`src/rtl/conv_stream_tx_if.sv`:
```
// conv_stream_tx_if: AXI-stream link from the host transmitter into the Conv accelerator.
// tdata  [INW]       stream word
// tvalid [1]         word valid (master)
// tuser  [K_BITS+1]  {K, new-W flag}
// tready [1]         sink ready (slave)
interface conv_stream_tx_if #(
    parameter int INW = 18,
    parameter int K_BITS = 3
);
    logic [INW-1:0] tdata;
    logic tvalid;
    logic [K_BITS:0] tuser;
    logic tready;
    modport master(output tdata, tvalid, tuser, input tready);
    modport slave(input tdata, tvalid, tuser, output tready);
endinterface

```
`src/rtl/conv_stream_tx.sv`:
```
// conv_stream_tx: host-side source that streams W, B and X into the Conv input AXI-stream.
// clk, reset                 clock, synchronous active-high reset
// wr_en/wr_sel/wr_addr/wr_data  host write port (sel 0 = W, 1 = X), ignored while busy
// b_value, k_value, send_w   transfer settings, sampled on an accepted start
// start                      begin a transfer (pulse)
// busy, done, err            status: transfer active, end pulse, rejected-start pulse
// axis                       stream master: tdata/tvalid/tuser out, tready in
module conv_stream_tx #(
    parameter int INW = 18,
    parameter int R = 8,
    parameter int C = 8,
    parameter int MAXK = 5
) (
    input  logic                       clk,
    input  logic                       reset,
    input  logic                       wr_en,
    input  logic                       wr_sel,
    input  logic [$clog2(R*C)-1:0]     wr_addr,
    input  logic [INW-1:0]             wr_data,
    input  logic [INW-1:0]             b_value,
    input  logic [$clog2(MAXK+1)-1:0]  k_value,
    input  logic                       send_w,
    input  logic                       start,
    output logic                       busy,
    output logic                       done,
    output logic                       err,
    conv_stream_tx_if.master           axis
);
    localparam int K_BITS = $clog2(MAXK+1);
    localparam int AW = $clog2(R*C);
    localparam int WAW = $clog2(MAXK*MAXK);
    localparam int CW = $clog2(R*C+1);
    localparam logic [CW-1:0] X_LAST = CW'(R*C-1);

    typedef enum logic [2:0] {IDLE, SEND_W, SEND_B, SEND_X, DONE} state_t;

    state_t state, p_seg;
    logic [INW-1:0] w_mem [MAXK*MAXK];
    logic [INW-1:0] x_mem [R*C];
    logic [INW-1:0] w_q, x_q, b_reg, sk_data, in_data;
    logic [K_BITS-1:0] k_reg;
    logic [CW-1:0] idx, w_last;
    logic iss_end, p_v, sk_v, sk_w, in_w, issue, pop, load_out;

    // Items in flight (memory read stage) plus the output register and skid entry
    // never exceed two, so a read is issued only when it is sure to find a slot.
    always_comb begin
        pop = axis.tvalid & axis.tready;
        load_out = ~axis.tvalid | pop;
        issue = (state == SEND_W || state == SEND_B || state == SEND_X) && !iss_end &&
                ({1'b0, axis.tvalid & ~pop} + {1'b0, sk_v} + {1'b0, p_v}) < 2'd2;
        in_data = p_seg == SEND_X ? x_q : p_seg == SEND_W ? w_q : b_reg;
        in_w = p_seg != SEND_X;
    end

    always_ff @(posedge clk) begin
        if (wr_en && !busy && wr_sel)
            x_mem[wr_addr] <= wr_data;
        if (wr_en && !busy && !wr_sel && int'(WAW'(wr_addr)) < MAXK*MAXK)
            w_mem[WAW'(wr_addr)] <= wr_data;
        if (state == SEND_W)
            w_q <= w_mem[WAW'(idx)];
        x_q <= x_mem[AW'(idx)];
    end

    always_ff @(posedge clk) begin
        if (reset) begin
            state <= IDLE;
            busy <= 1'b0;
            done <= 1'b0;
            err <= 1'b0;
            axis.tvalid <= 1'b0;
            axis.tdata <= '0;
            axis.tuser <= '0;
            p_v <= 1'b0;
            sk_v <= 1'b0;
            iss_end <= 1'b0;
            idx <= '0;
        end else begin
            done <= 1'b0;
            err <= 1'b0;
            p_v <= issue;
            if (issue)
                p_seg <= state;
            if (load_out) begin
                axis.tvalid <= sk_v | p_v;
                if (sk_v)
                    {axis.tdata, axis.tuser} <= {sk_data, k_reg, sk_w};
                else if (p_v)
                    {axis.tdata, axis.tuser} <= {in_data, k_reg, in_w};
                sk_v <= sk_v & p_v;
            end else if (p_v) begin
                sk_v <= 1'b1;
            end
            // The arriving read parks in the skid whenever the output register cannot take it.
            if (p_v && (!load_out || sk_v))
                {sk_data, sk_w} <= {in_data, in_w};
            case (state)
                IDLE: if (start) begin
                    if (k_value == '0 || int'(k_value) > MAXK || int'(k_value) > R || int'(k_value) > C) begin
                        err <= 1'b1;
                    end else begin
                        k_reg <= k_value;
                        b_reg <= b_value;
                        w_last <= CW'(k_value * k_value - 1);
                        busy <= 1'b1;
                        idx <= '0;
                        iss_end <= 1'b0;
                        state <= send_w ? SEND_W : SEND_X;
                    end
                end
                SEND_W: if (issue) begin
                    idx <= idx == w_last ? '0 : idx + CW'(1);
                    state <= idx == w_last ? SEND_B : SEND_W;
                end
                SEND_B: if (issue)
                    state <= SEND_X;
                SEND_X: begin
                    if (issue) begin
                        iss_end <= idx == X_LAST;
                        idx <= idx == X_LAST ? idx : idx + CW'(1);
                    end
                    // Last word issued and nothing left behind the beat now leaving.
                    if (iss_end && pop && !sk_v && !p_v) begin
                        state <= DONE;
                        done <= 1'b1;
                        busy <= 1'b0;
                    end
                end
                DONE: state <= IDLE;
                default: state <= IDLE;
            endcase
        end
    end
endmodule
```
`src/flat_wrapper.sv`:
```
// flat-port wrapper written by rule: the top's interface ports become plain ports
module conv_stream_tx_flat 
#(
    parameter int INW = 18,
    parameter int R = 8,
    parameter int C = 8,
    parameter int MAXK = 5
)
  (clk, reset, wr_en, wr_sel, wr_addr, wr_data, b_value, k_value, send_w, start, busy, done, err, axis_tdata, axis_tvalid, axis_tuser, axis_tready);
  conv_stream_tx_if #(.INW(INW)) axis_i ();
  input  logic clk;
  input  logic reset;
  input  logic wr_en;
  input  logic wr_sel;
  input  logic [$clog2(R*C)-1:0] wr_addr;
  input  logic [INW-1:0] wr_data;
  input  logic [INW-1:0] b_value;
  input  logic [$clog2(MAXK+1)-1:0] k_value;
  input  logic send_w;
  input  logic start;
  output logic busy;
  output logic done;
  output logic err;
  output wire logic [$bits(axis_i.tdata)-1:0] axis_tdata;
  output wire logic [$bits(axis_i.tvalid)-1:0] axis_tvalid;
  output wire logic [$bits(axis_i.tuser)-1:0] axis_tuser;
  input wire logic [$bits(axis_i.tready)-1:0] axis_tready;
  assign axis_tdata = axis_i.tdata;
  assign axis_tvalid = axis_i.tvalid;
  assign axis_tuser = axis_i.tuser;
  assign axis_i.tready = axis_tready;
  conv_stream_tx #(.INW(INW), .R(R), .C(C), .MAXK(MAXK)) u_core (.clk(clk), .reset(reset), .wr_en(wr_en), .wr_sel(wr_sel), .wr_addr(wr_addr), .wr_data(wr_data), .b_value(b_value), .k_value(k_value), .send_w(send_w), .start(start), .busy(busy), .done(done), .err(err), .axis(axis_i));
endmodule
```
`config.mk`:
```
export PLATFORM = ihp-sg13g2
export DESIGN_NAME = conv_stream_tx_flat
export DESIGN_NICKNAME = d
export VERILOG_FILES = /design/src/rtl/conv_stream_tx_if.sv /design/src/rtl/conv_stream_tx.sv /design/src/flat_wrapper.sv
export SDC_FILE = /design/constraint.sdc
export NUM_CORES = 2
export LEC_CHECK = 0
export ABC_AREA = 1
export BUFFER_PORTS_ARGS = -buffer_cell sg13g2_buf_2
export CORE_MARGIN = 20
export CORE_UTILIZATION = 35
export CTS_CLUSTER_SIZE = 8
export DETAILED_ROUTE_END_ITERATION = 8
export SLEW_MARGIN = 0
export SYNTH_ARGS = -nofsm -noshare
export SYNTH_HDL_FRONTEND = slang
export SYNTH_SLANG_ARGS = --single-unit
```
`constraint.sdc`:
```
create_clock -name clk -period 1.3 [get_ports clk]
set_clock_uncertainty 0.15 [all_clocks]
set_input_delay 0.325 -clock clk [delete_from_list [all_inputs] [get_ports clk]]
set_output_delay 0.325 -clock clk [all_outputs]
set_load 0.03 [all_outputs]
```
==> impl_metrics.csv <==
group,metric,value,unit
floorplan,dieArea,479000,sq um
synthesis,netlist_area,149000,sq um
critical_path,end_kind,"flop",
global_route,grt.total_usage,0.0991,
critical_path,start_kind,"flop",
timing,maxSlewHeadroom,0.872,
synthesis,yosysMostFrequentCell,"nand2_1",
critical_path,cp.arrival,2.11,ns
place,post_dp_cell_area,179000,sq um
synthesis,netlist-cell-type-count,30,
critical_path,crit_type,"reg2reg",
timing,setup_viol,1696,
timing,finalSetupTns,-318.38,ns
run_status,status,"finished, violations left",
synthesis,yosysTopAreaCell,"dfrbpq_1",
power,power.leakage,15300,nW
route,metal2_length,190,mm
floorplan,start_util,0.353,
cells_and_area,regMostFlops,"u_core.x_mem",
cells_and_area,synthToLayoutAreaGrowth,35.0,%
power,power_density,794,nW/um^2
power,vdd_drop_max,40000,uV
clocking,cts_num_sinks,1726,
clocking,cts_tree,"built",
place,place_ws,-1.30,ns
critical_path,crit_fanout,8,
clocking,path_clk_slew,0.03,ns
clocking,root_buffer,"buf_16",
cells_and_area,nFillCells,23800,
critical_path,cp.required,1.48,ns
timing,setup_slack,-0.631,ns
route,vias,71900,
synthesis,synth_ff_type,"dfrbpq_1",
route,wl_metal4,18.4,mm
floorplan,taps,0,
timing,final_max_slew_viol_count,0,
synthesis,ys_seq_elements,1726,
route,routed_wl,386,mm
global_route,grt_max_degree,17,
run_status,violations,"fanout limit, setup timing",
timing,whs,0.128,ns
clocking,cts_inserted_buffers,265,
synthesis,synth_commonest_cells,"nand2_1 (2,557), dfrbpq_1 (1,726), o21ai_1 (1,647)",
synthesis,syn_inst,9080,
place,gp_congestion,0.500,
global_route,grt_pass1_wl,549,mm
timing,fin_crit,1.93,ns
cells_and_area,final_cell_area,201000,sq um
synthesis,synth_sequential_area_ratio,0.569,
worst_hold_path,hold_path_class,"in2reg",
route,drc,0,
timing,drv_fanout,2,
clocking,clk_latency,0.46,ns
global_route,grt_pass1_vias,70300,
floorplan,rows,171,
floorplan,fp.dieH,692,um
cells_and_area,utilization,0.477,
route,wl_metal3,176,mm
cells_and_area,reg_top3,"u_core.x_mem x1152, u_core.w_mem x450",
cells_and_area,largest_reg_flops,1152,
place,place_hpwl,295,mm
synthesis,synthTopCellsByArea,"dfrbpq_1 (57%), nand2_1 (12%), o21ai_1 (10%)",
cells_and_area,final_nets,12400,
route,viasPerCell,5.80,
cells_and_area,drive_above_1_share,0.174,
timing,timing.final.crit_share,1.49,
floorplan,ioPinCount,78,
global_route,overflow,0,
route,drt_iter0_markers,4283,
floorplan,die_width,692,um
timing,rsz0062_at_grt,"true",
synthesis,yosys_warnings,1,
clocking,htree_levels,5,
synthesis,synth.avg_cell_area,16.4,sq um
route,routedWlPerCell,31.1,um
timing,worst_pin_slew,0.321,ns
timing,hold_viol_final,0,
route,drtPass1Iterations,5,
place,io_buffers,77,
floorplan,coreArea,421000,sq um
timing,fmax,518,MHz
job,drv_cap,0,
synthesis,synth_top_area_frac,0.569,
route,ant_nets,0,
clocking,clk_path_buf_depth,4,
global_route,antenna_found_initial,5,
==> placed cells by master (no fill, tap or decap), drive strengths merged <==
master / instances
a21oi: 438
nand3b: 2
xnor2: 5
xor2: 1
nand2b: 5
mux2: 37
nor2: 305
dlygate4sd3: 39
dfrbpq: 1726
buf: 2424
nand2: 2567
nand4: 41
nor3: 46
a221oi: 19
nand3: 594
antennanp: 4
a22oi: 125
inv: 139
a21o: 2
and2: 4
o21ai: 1647
nor2b: 495
tiehi: 1726
==> through the flow <==
step | std cells | power, mW
2_1_floorplan | 10800 | 94.7
3_3_place_gp | 11900 | 108
3_5_place_dp | 11900 | 108
4_1_cts | 12300 | 157
5_1_grt | 12400 | 164
6_report | 12400 | 159
==> layout make-up <==
cell class,count,area [sq um],area share
clock inverter,1,7.26,0.0000362
multi-input combinational,6333,54300,0.271
antenna,4,21.8,0.000108
sequential,1726,84600,0.421
timing repair buffer,2190,36100,0.180
inverter,138,800,0.00399
tie,1726,12500,0.0624
clock buffer,273,12400,0.0617
==> logic make-up after synthesis <==
family	count (synthesis)	synth area share
DFF	1726	0.569
muxes	37	0.00452
other	1	0.0000488
buffers and inverters	1020	0.0740
xor gates and xnor gates	6	0.000586
AOI/OAI and AO/OA	2231	0.138
and+or+nand+nor	4059	0.214
==> worst max-delay path, stage by stage (launching register included) <==
cell and delay, ns:
dfrbpq_2 0.23, buf_2 0.10, nor2_2 0.05, buf_8 0.10
buf_16 0.08, buf_8 0.08, buf_4 0.09, a21oi_1 0.10
nand3_1 0.16, nand2_2 0.08, nand3_1 0.25, nand3_1 0.23
nand2_1 0.08
==> final timing paths <==
path	startpoint	depth (start not counted)	end	slack, ns
worst max register to register	u_core.idx[0]	12	u_core.x_q[10]	-0.63
worst min-delay path	wr_data[0]	4	u_core.x_mem[56][0]	0.13
worst min register to register	u_core.x_mem[20][16]	2	u_core.x_mem[20][16]	0.13
worst max-delay path	u_core.idx[0]	12	u_core.x_q[10]	-0.63
==> layer usage <==
layer	part of all wire	global-route usage
Metal5	0.0026	0.000501
Metal3	0.46	0.168
Metal2	0.49	0.230
Metal4	0.048	0.00357
==> what timing repair did <==
action | in CTS | in global routing
setup buffers | 90 | 91
resized for setup | 401 | 490
hold buffers | 34 | 5
hold endpoints to repair | 60 | 11
setup endpoints to repair | 1689 | 1729
pin swaps | 141 | 197
cloned | 0 | 0
==> power breakdown <==
part | internal, mW | switching (mW)
clock | 30.5 | 16.5
combinational | 13.9 | 15.6
sequential | 80.4 | 2.58
No activity file was read; power rests on OpenSTA's default activity.
